`src/rtl/seq_alu.sv`:
```
// seq_alu: signed multi-cycle ALU; ADD/SUB in one cycle, shift-add MUL and restoring DIV over WIDTH cycles.
// Optional feature macro: SEQ_ALU_REM_EN adds the rem output (DIV remainder, or a on divide-by-zero).
module seq_alu #(
  parameter int               WIDTH       = 16,
  parameter logic [WIDTH-1:0] DIV0_RESULT = '1
) (
  input  logic                    clk,
  input  logic                    rst,
  input  logic                    start,
  input  logic [1:0]              op,
  input  logic signed [WIDTH-1:0] a,
  input  logic signed [WIDTH-1:0] b,
  output logic                    busy,
  output logic                    done,
  output logic signed [WIDTH-1:0] result,
  output logic                    carry,
  output logic                    zero,
  output logic                    div0
`ifdef SEQ_ALU_REM_EN
  ,
  output logic signed [WIDTH-1:0] rem
`endif
);
  localparam int            CW     = $clog2(WIDTH) + 1;
  localparam logic [CW-1:0] LAST   = CW'(WIDTH - 1);
  localparam logic [1:0]    OP_ADD = 2'b00;
  localparam logic [1:0]    OP_SUB = 2'b01;
  localparam logic [1:0]    OP_MUL = 2'b10;
  localparam logic [1:0]    OP_DIV = 2'b11;

  typedef enum logic {IDLE, RUN} state_t;

  state_t               state_q;
  logic [CW-1:0]        cnt_q;
  logic                 done_q, carry_q, zero_q, div0_q;
  logic [WIDTH-1:0]     result_q;
  logic                 mul_q, sign_q;
  logic [2*WIDTH-1:0]   mcand_q, acc_q;
  logic [WIDTH-1:0]     mplier_q, dvsr_q, quo_q, prem_q;
`ifdef SEQ_ALU_REM_EN
  logic                 a_neg_q;
  logic [WIDTH-1:0]     rem_q, rem_d;
`endif

  logic                 accept, fin, carry_d, div0_d;
  logic [WIDTH-1:0]     res_d;
  logic [WIDTH:0]       sum, shl, trial;
  logic [2*WIDTH-1:0]   acc_step, prod;
  logic [WIDTH-1:0]     prem_step, quo_step, quo_s;

  // Magnitude of a signed value; MIN maps to 2^(WIDTH-1), which still fits unsigned.
  function automatic logic [WIDTH-1:0] mag(input logic signed [WIDTH-1:0] x);
    return x[WIDTH-1] ? WIDTH'(-x) : WIDTH'(x);
  endfunction

  function automatic logic mul_ovf(input logic [2*WIDTH-1:0] p);
    logic [WIDTH:0] top;
    top = p[2*WIDTH-1:WIDTH-1];
    return !((&top) || !(|top));
  endfunction

  always_comb begin
    accept    = (state_q == IDLE) && start;
    sum       = {1'b0, a} + {1'b0, (op[0] ? ~b : b)} + {{WIDTH{1'b0}}, op[0]};
    acc_step  = acc_q + (mplier_q[0] ? mcand_q : '0);
    prod      = sign_q ? -acc_step : acc_step;
    shl       = {prem_q, quo_q[WIDTH-1]};
    trial     = shl - {1'b0, dvsr_q};
    prem_step = trial[WIDTH] ? shl[WIDTH-1:0] : trial[WIDTH-1:0];
    quo_step  = {quo_q[WIDTH-2:0], ~trial[WIDTH]};
    quo_s     = sign_q ? -quo_step : quo_step;
    fin       = 1'b0;
    res_d     = '0;
    carry_d   = 1'b0;
    div0_d    = 1'b0;
`ifdef SEQ_ALU_REM_EN
    rem_d     = '0;
`endif
    if (accept) begin
      case (op)
        OP_ADD, OP_SUB: begin
          fin     = 1'b1;
          res_d   = sum[WIDTH-1:0];
          carry_d = sum[WIDTH];
        end
        OP_DIV: begin
          if (b == '0) begin
            fin    = 1'b1;
            res_d  = DIV0_RESULT;
            div0_d = 1'b1;
`ifdef SEQ_ALU_REM_EN
            rem_d  = a;
`endif
          end
        end
        default: ;
      endcase
    end else if (state_q == RUN && cnt_q == LAST) begin
      fin = 1'b1;
      if (mul_q) begin
        res_d   = prod[WIDTH-1:0];
        carry_d = mul_ovf(prod);
      end else begin
        // Only MIN / -1 yields a positive quotient magnitude of 2^(WIDTH-1).
        res_d   = quo_s;
        carry_d = ~sign_q & quo_step[WIDTH-1];
`ifdef SEQ_ALU_REM_EN
        rem_d   = a_neg_q ? -prem_step : prem_step;
`endif
      end
    end
  end

  always_ff @(posedge clk) begin
    if (rst) begin
      state_q  <= IDLE;
      cnt_q    <= '0;
      done_q   <= 1'b0;
      result_q <= '0;
      carry_q  <= 1'b0;
      zero_q   <= 1'b0;
      div0_q   <= 1'b0;
`ifdef SEQ_ALU_REM_EN
      rem_q    <= '0;
`endif
    end else begin
      done_q <= fin;
      if (fin) begin
        result_q <= res_d;
        carry_q  <= carry_d;
        zero_q   <= (res_d == '0);
`ifdef SEQ_ALU_REM_EN
        rem_q    <= rem_d;
`endif
      end
      if (accept) begin
        div0_q   <= div0_d;
        cnt_q    <= '0;
        mul_q    <= ~op[0];
        sign_q   <= a[WIDTH-1] ^ b[WIDTH-1];
        mcand_q  <= {{WIDTH{1'b0}}, mag(a)};
        mplier_q <= mag(b);
        acc_q    <= '0;
        dvsr_q   <= mag(b);
        quo_q    <= mag(a);
        prem_q   <= '0;
`ifdef SEQ_ALU_REM_EN
        a_neg_q  <= a[WIDTH-1];
`endif
        if (op == OP_MUL || (op == OP_DIV && b != '0)) state_q <= RUN;
      end else if (state_q == RUN) begin
        cnt_q    <= cnt_q + CW'(1);
        acc_q    <= acc_step;
        mcand_q  <= mcand_q << 1;
        mplier_q <= mplier_q >> 1;
        prem_q   <= prem_step;
        quo_q    <= quo_step;
        if (cnt_q == LAST) state_q <= IDLE;
      end
    end
  end

  assign busy   = (state_q == RUN);
  assign done   = done_q;
  assign result = result_q;
  assign carry  = carry_q;
  assign zero   = zero_q;
  assign div0   = div0_q;
`ifdef SEQ_ALU_REM_EN
  assign rem    = rem_q;
`endif

endmodule

```
`config.mk`:
```
export PLATFORM = ihp-sg13g2
export DESIGN_NAME = seq_alu
export DESIGN_NICKNAME = d
export VERILOG_FILES = /design/src/rtl/seq_alu.sv
export SDC_FILE = /design/constraint.sdc
export NUM_CORES = 1
export LEC_CHECK = 0
export BUFFER_PORTS_ARGS = -buffer_cell sg13g2_buf_4
export CORE_MARGIN = 17
export CORE_UTILIZATION = 60
export CTS_BUF_LIST = sg13g2_buf_8
export DETAILED_ROUTE_END_ITERATION = 6
export HOLD_SLACK_MARGIN = 0.06
export PLACE_DENSITY = 0.87
export SLEW_MARGIN = 20
export SYNTH_ARGS = -nofsm -noshare
export SYNTH_HDL_FRONTEND = slang
export SYNTH_SLANG_ARGS = --single-unit
```
`constraint.sdc`:
```
create_clock -name clk -period 4 [get_ports clk]
set_clock_uncertainty 0.05 [all_clocks]
set_input_delay 0.8 -clock clk [delete_from_list [all_inputs] [get_ports clk]]
set_output_delay 0.8 -clock clk [all_outputs]
set_load 0.05 [all_outputs]
```
==> results of run 1 <==
## critical path, cell delays in order, from the launching register on
cell and delay (ps):
dfrbpq_1 270, buf_2 160, buf_1 160, o21ai_1 110, nand3_1 180, o21ai_1 210
and4_2 270, a221oi_1 120, a221oi_1 250, xor2_1 250, nand4_1 230, or4_1 240
nor4_2 240, a21oi_2 130, nor2b_1 80, a22oi_1 80, nor4_1 190, mux2_1 200
o21ai_1 70
## stage by stage
stage,total power [uW],std cells
6_report,5610,2300
5_1_grt,5860,2300
4_1_cts,5570,2300
3_5_place_dp,4140,2247
3_3_place_gp,4070,2247
2_1_floorplan,3840,2291
## power groups by stage
| stage | Clock [uW] | Combinational (uW) | Sequential, uW |
|---|---|---|---|
| 2_1_floorplan | 0 | 1390 | 2450 |
| 3_3_place_gp | 0 | 1540 | 2530 |
| 3_5_place_dp | 0 | 1600 | 2540 |
| 4_1_cts | 1440 | 1610 | 2520 |
| 5_1_grt | 1510 | 1800 | 2550 |
| 6_report | 1430 | 1650 | 2530 |
## per-layer routing
| layer | part of all wire | GRT usage | wire [um] | vias up |
|---|---|---|---|---|
| Metal1 | - | - | - | 7544 |
| Metal2 | 0.49 | 0.313 | 27900 | 6854 |
| Metal3 | 0.42 | 0.180 | 23800 | 833 |
| Metal4 | 0.089 | 0.0101 | 5090 | 4 |
| Metal5 | 0.00084 | 0 | 48 | - |
## registers in the layout, summed over array words and instances (netlist names)
name      count
dvsr_q       16
mplier_q     16
mul_q         1
result       16
cnt_q         5
quo_q        16
zero          1
done          1
mcand_q      32
carry         1
busy          1
div0          1
acc_q        32
prem_q       16
sign_q        1
## path summary, 6_finish.rpt
check / from / end / slack (ps) / cells after the start
hold / removal: acc_q[2] / acc_q[2] / 240 / 1
setup / recovery: mplier_q[0] / carry / 360 / 18
hold reg to reg: acc_q[2] / acc_q[2] / 240 / 1
setup reg to reg: mplier_q[0] / carry / 360 / 18
## cells by family (layout without fill, tap and decap cells)
group | after synthesis | after routing | synth area share
mux | 26 | 26 | 0.0176
compound gates | 574 | 574 | 0.222
other cells | 1 | 156 | 0.000271
flops | 156 | 156 | 0.286
buf+inv | 410 | 419 | 0.117
xor+xnor | 191 | 191 | 0.104
simple gates | 778 | 778 | 0.254
## synth_stat cells, types with 11 or more instances
master      n
inv_1     141
a21o_1     48
and3_1     24
o21ai_1   199
nor3_1     59
a22oi_1   143
xor2_1     61
nand4_1    28
nand3b_1   15
nor2b_1    55
buf_8      13
a221oi_1   51
dfrbpq_1  156
buf_2      40
mux2_1     26
nand2b_1   54
buf_1     203
and2_1     34
or2_1      21
nand2_1   231
buf_4      11
nand3_1    65
xnor2_1   130
nor2_1    136
nor4_1     24
a21oi_1   129
## layout make-up
class / count / area share
Timing Repair Buffer: 224 / 0.0711
Multi-Input combinational cell: 1569 / 0.556
Clock buffer: 49 / 0.0402
Sequential cell: 156 / 0.266
Clock inverter: 4 / 0.000757
Tie cell: 156 / 0.0394
Inverter: 142 / 0.0271
==> flow_summary.ini, run 1 <==
[run_status]
status = finished with violations
violations = fanout limit

[critical_path]
critPathCaptureType = flop
crit_fanout = 8
critPathRequiredTime_ps = 4140
start_kind = flop
crit_type = reg2reg
arrival_ps = 3770

[sta]
final_max_slew_viol_count = 0
final.setup.tns_ps = 0
layout_setup_ws_ps = 362
finalWorstPathRequiredPeriod_ps = 3640
drv_fanout = 1
slew_headroom = 0.767
fmax_mhz = 275
rsz0062_at_grt = false
final_hold_viol_count = 0
worst_slew_pin_slew_ps = 584
setup_viol = 0
hold_ws_ps = 240
fin_crit_sh = 0.910

[synthesis]
synth_area_leaders = dfrbpq_1, xnor2_1, o21ai_1, nand2_1, a22oi_1
synth_area_leader_cell = dfrbpq_1
ys_warn_count = 1
yosysUniqueCellTypes = 38
synth_top_cell_area_share = 0.286
synthFlopType = dfrbpq_1
syn_area_mm2 = 0.0268
postSynthCellCount = 2136
avgSynthCellArea_um2 = 12.5
yosys_register_bits = 156
ys_seq_area_frac = 0.286

[finish]
final_cell_area_mm2 = 0.0288
num_antenna_cells = 0
nNetsFinal = 2335
multiInputGateArea_mm2 = 0.0160
layout-area-overhead-vs-synth_pct = 7.47
fill_cells = 2274
most-common-layout-cells = nand2_1, o21ai_1, buf_1
fin_util = 0.656
regArea_mm2 = 0.00764
drive_gt1_frac = 0.0539
final_common_cell = nand2_1

[cts]
cts_tree = built
postCtsSetupBuffers = 0
cts_hold_buf = 0
clock_latency_ps = 310
cts.clk_slew.worst_paths_ps = 30
cts_root_buf = buf_8
htree_levels = 5
ctsResizeCount = 0
numCtsBuffers = 49
clock_path_buffers = 3
cts.sinks = 156

[place]
port_buffers = 57
dpl_cell_area_mm2 = 0.0276
hpwl_um = 44800
place_ws_ps = 348
place_congestion = 0.559

[drt]
vias = 15235
drt-wirelength-per-cell_um = 24.7
routed_wirelength_um = 56900
first_iter_violations = 1274
drtAntennaViolNets = 0
vias_per_cell = 6.62
drc = 0
drtPass1Iterations = 5

[global_routing]
grt_pass1_wl_um = 90500
track_usage = 0.122
gr-total-overflow = 0
grt_start_max_net_pins = 17
grt_pass1_vias = 14325
antenna_found_initial = 0

[floorplan]
coreArea_mm2 = 0.0438
tap_cells = 0
start_util = 0.611
die_area_mm2 = 0.0601
row_count = 55
pin_count = 58
die_w_um = 245
die_h_um = 245

[power_and_ir_drop]
leakage_uw = 1.08
switching_share = 0.306
combPwrFrac = 0.294
p_switching_uw = 1720
p_int_uw = 3890
p_seq_frac = 0.451
power_density_mw_per_mm2 = 195
vdd_drop_max_v = 0.00383
clockPowerShare = 0.255

[hold_path]
hold_path_class = reg2reg

[flow_run]
maxCapViolCount = 0
Note: power is estimated with default switching activity, not from simulation.
==> run 2: changes to the inputs <==
- BUFFER_PORTS_ARGS: -buffer_cell sg13g2_buf_4 -> not set
- DONT_BUFFER_PORTS: not set -> 1
- PLACE_DENSITY: 0.87 -> 0.86
==> flow_summary.ini, run 2 (synthesized netlist as in run 1, its figures left out) <==
[run_status]
status = finished with violations
violations = fanout limit

[sta]
finalWorstPathRequiredPeriod_ps = 3530
final_max_slew_viol_count = 0
final.setup.tns_ps = 0
fmax_mhz = 283
final_hold_viol_count = 0
drv_fanout = 1
worst_slew_pin_slew_ps = 408
fin_crit_sh = 0.883
rsz0062_at_grt = false
slew_headroom = 0.837
setup_viol = 0

[cts]
numCtsBuffers = 49
cts_tree = built
cts_root_buf = buf_8
htree_levels = 5
clock_latency_ps = 310
cts.sinks = 156
clock_path_buffers = 3
cts.clk_slew.worst_paths_ps = 30
cts_hold_buf = 0
postCtsSetupBuffers = 0
ctsResizeCount = 0

[global_routing]
gr-total-overflow = 0
track_usage = 0.118
antenna_found_initial = 0
grt_pass1_wl_um = 87800
grt_pass1_vias = 13994
grt_start_max_net_pins = 45

[place]
hpwl_um = 43400
dpl_cell_area_mm2 = 0.0265
port_buffers = 0
place_congestion = 0.572

[critical_path]
start_kind = flop
crit_type = reg2reg
critPathRequiredTime_ps = 4130
crit_fanout = 8
startpoint = acc_q[0]
r2r_cells = 17
worst_r2r_endpoint = zero
r2r-start = acc_q[0]
cp-endpoint = zero
critPathCaptureType = flop
arrival_ps = 3660
r2r_slack_ps = 470

[finish]
num_antenna_cells = 0
final_common_cell = nand2_1
nNetsFinal = 2249
layout-area-overhead-vs-synth_pct = 3.59
top_regs = acc_q: 32 flops, mcand_q: 32 flops
drive_gt1_frac = 0.0298
final_cell_area_mm2 = 0.0277
most-common-layout-cells = nand2_1, o21ai_1, dfrbpq_1, tiehi, inv_1

[drt]
routed_wirelength_um = 55500
drtPass1Iterations = 5
vias_per_cell = 6.79
drt-wirelength-per-cell_um = 25.1
vias = 15042
first_iter_violations = 1198
drc = 0
drtAntennaViolNets = 0

[floorplan]
die_h_um = 245
die_w_um = 245
pin_count = 58
coreArea_mm2 = 0.0438
tap_cells = 0
die_area_mm2 = 0.0601
start_util = 0.611
row_count = 55

[power_and_ir_drop]
vdd_drop_max_v = 0.00466
leakage_uw = 1.14
power_density_mw_per_mm2 = 199

[flow_run]
maxCapViolCount = 0

[hold_path]
hold_path_startpoint = mplier_q[15]
hold_path_class = reg2reg
run 2: cell count changes in the layout (fill, tap and decap cells not counted), sizes merged:
cell	previous run	this run
buf	273	187
run 2: worst min-delay path by stage:
stage,depth (start not counted),end,slack (ps)
global route,2,mplier_q[15],270
floorplan,2,mplier_q[15],210
detailed placement,2,mplier_q[15],240
finish,2,mplier_q[15],250
global placement,2,mplier_q[15],220
CTS,2,mplier_q[15],250
run 2: per-stage QoR:
step | worst slack [ps] | instances | hold slack [ps] | power [uW] | util
2_1_floorplan | 733 | 2291 | 211 | 3840 | -
3_3_place_gp | 554 | 2161 | 224 | 4000 | 0.606
3_5_place_dp | 419 | 2161 | 240 | 4060 | 0.606
4_1_cts | 560 | 2214 | 249 | 5480 | 0.633
5_1_grt | 223 | 2214 | 271 | 5760 | 0.633
6_report | 469 | 2214 | 248 | 5520 | 0.633
run 2: layer usage:
layer   share of wire  track usage  wire [um]  vias to the layer above
Metal1              -            -          -                     7370
Metal2           0.48        0.298      26900                     6842
Metal3           0.43        0.182      23900                      810
Metal4          0.083      0.00684       4630                       20
Metal5         0.0015            0         84                        -
run 2: final cells by class:
type	count	area, um^2
sequential	156	7640
timing repair buffer	138	1010
clock buffer	49	1160
tie	156	1130
inverter	142	778
fill	2295	16100
clock inverter	4	21.8
multi-input combinational	1569	16000
run 2: worst max-delay path: stages, from the launching register on:
cell and delay (ps):
dfrbpq_1 220, buf_1 180, and3_1 200, a221oi_1 110
nand3b_1 380, a221oi_1 310, or2_1 170, mux2_1 180
a221oi_1 260, a21oi_1 140, xnor2_1 140, nand2_1 60
nand4_1 180, nor4_1 230, and4_1 200, and4_1 170
and3_1 130, a21o_1 110
run 2: power breakdown:
part / internal (uW) / switching, uW
logic: 589 / 960
clock network: 899 / 523
registers: 2370 / 178
total: 3860 / 1660
==> run 3: changes to the inputs <==
- ABC_AREA: not set -> 1
- PLACE_DENSITY: 0.86 -> 0.87
==> flow_summary.ini, run 3 <==
[place]
place_inst = 1931
place_ws_ps = 17.6
port_buffers = 0
place_congestion = 0.583
hpwl_um = 33800

[synthesis]
synth_top_cell_area_share = 0.355
postSynthCellCount = 1804
syn_area_mm2 = 0.0215
synth.most_common_cell = nand2_1
synthFlopType = dfrbpq_1
synthTopCellsByCount = nand2_1, inv_1, a21oi_1
yosys_register_bits = 156
avgSynthCellArea_um2 = 11.9
yosysUniqueCellTypes = 31
synth_area_leaders = dfrbpq_1, nand2_1, a21oi_1, o21ai_1, inv_1
synth_area_leader_cell = dfrbpq_1
ys_seq_area_frac = 0.355
ys_warn_count = 1

[floorplan]
die_area_mm2 = 0.0499
coreArea_mm2 = 0.0349
start_util = 0.616
die_w_um = 223
row_count = 49
tap_cells = 0
die_h_um = 223
pin_count = 58

[drt]
drtPass1Iterations = 5
dr_wl_metal4_um = 3160
top_layer_used = Metal4
first_iter_violations = 720
drtAntennaViolNets = 0
wl_metal3_um = 18700
wl_metal2_um = 21900
vias_per_cell = 5.96
drt-wirelength-per-cell_um = 21.6
routed_wirelength_um = 43700
drc = 0
vias = 12071

[sta]
final.setup.tns_ps = 0
setup_viol = 0
worst_slew_pin_slew_ps = 431
slew_headroom = 0.828
drv_fanout = 1
finalWorstPathRequiredPeriod_ps = 3890
rsz0062_at_grt = true
fmax_mhz = 257
final_hold_viol_count = 0
final_max_slew_viol_count = 0
hold_ws_ps = 238
fin_crit_sh = 0.972
layout_setup_ws_ps = 112

[global_routing]
gr-total-overflow = 0
track_usage = 0.113
grt_start_max_net_pins = 24
grt_pass1_vias = 11163
grt_pass1_wl_um = 69100
antenna_found_initial = 0

[critical_path]
r2r-start = mplier_q[0]
crit_fanout = 8
r2r_cells = 38
start_kind = flop
crit_path_top_delay_cell = dfrbpq_2
r2r_slack_ps = 110
worst_r2r_endpoint = carry
critPathRequiredTime_ps = 4130
crit_top_cell = nand2_2
critPathMaxStageDelay_ps = 220
critPathCaptureType = flop
crit_type = reg2reg
arrival_ps = 4020

[finish]
fill_cells = 1770
nNetsFinal = 2059
num_antenna_cells = 0
multiInputGateArea_mm2 = 0.0118
final_common_cell = nand2_1
fin_cells = 2024
drive_gt1_frac = 0.0618
top_regs = acc_q: 32 flops, mcand_q: 32 flops
most-common-layout-cells = nand2_1, inv_1, o21ai_1
fin_util = 0.685
regArea_mm2 = 0.00764
layout-area-overhead-vs-synth_pct = 11.3

[cts]
cts_tree = built
clock_path_buffers = 3
clock_latency_ps = 310
htree_levels = 5
cts.sinks = 156
numCtsBuffers = 49
cts_root_buf = buf_8
cts_hold_buf = 0
cts.clk_slew.worst_paths_ps = 30

[hold_path]
hold_path_class = reg2reg
worstHoldEndpoint = acc_q[14]
hold_path_startpoint = acc_q[14]
hold_depth = 2

[power_and_ir_drop]
vdd_drop_max_v = 0.00784
power_density_mw_per_mm2 = 252
leakage_uw = 0.804

[run_status]
violations = fanout limit
status = finished with violations

[flow_run]
maxCapViolCount = 0
run 3: cell types whose count changed after synthesis, sizes merged, moves of 35 or more:
| cell | previous run | this run |
|---|---|---|
| buf | 268 | 112 |
| inv | 142 | 233 |
| a21oi | 133 | 182 |
| a21o | 48 | 2 |
| nor3 | 60 | 25 |
| a221oi | 51 | 2 |
| xnor2 | 130 | 61 |
| nand2 | 233 | 400 |
| a22oi | 143 | 31 |
| nand3 | 65 | 129 |
run 3: critical path, delay by kind of cell (launching register included):
kind,cells,cell delay (ps)
XOR/XNOR,2,320
AO/OA/AOI/OAI,3,430
flip-flops,1,220
AND/OR/NAND/NOR,33,2730
run 3: logic make-up after synthesis:
kind of cell / after synthesis / synth area share
AND/OR/NAND/NOR: 805 / 0.305
other: 1 / 0.000337
multiplexers: 1 / 0.000844
flip-flops: 156 / 0.355
buffers and inverters: 345 / 0.100
XOR/XNOR: 101 / 0.0682
AO/OA/AOI/OAI: 395 / 0.170
run 3: routing by layer:
layer   vias up  global-route usage
Metal1     6185                   -
Metal2     5326               0.291
Metal4        0            0.000522
Metal5        -                   0
Metal3      560               0.174
run 3: where the power goes:
group | switching, uW | total (uW) | internal [uW]
Clock | 501 | 1400 | 899
Combinational | 1260 | 1950 | 691
Sequential | 169 | 2690 | 2520
Total | 1930 | 6040 | 4110
run 3: per-stage QoR:
stage / instance area (um^2) / power [uW]
finish: 23900 / 6040
global route: 23900 / 6370
CTS: 23600 / 5920
detailed placement: 22400 / 4500
floorplan: 22600 / 4130
global placement: 22400 / 4410
run 3: timing repair:
| item | in CTS | in global routing |
|---|---|---|
| endpoints found under the setup margin | 1 | 5 |
| resized for setup | 0 | 26 |
| endpoints found under the hold margin | 0 | 0 |
| setup buffers | 2 | 38 |
| pin swaps | 2 | 22 |
run 3: worst max-delay path by stage:
stage	slack (ps)	to	from
after floorplan	510	carry	mplier_q[0]
after global placement	180	zero	b[0]
after global routing	-140	carry	mplier_q[0]
after CTS	50	carry	mplier_q[0]
after detailed placement	20	zero	b[0]
final	110	carry	mplier_q[0]
run 3: final cells by class:
class,instances,area share
multi-input combinational,1302,0.493
sequential,156,0.319
inverter,233,0.0531
clock buffer,49,0.0483
tie,156,0.0473
timing repair buffer,124,0.0379
clock inverter,4,0.000910
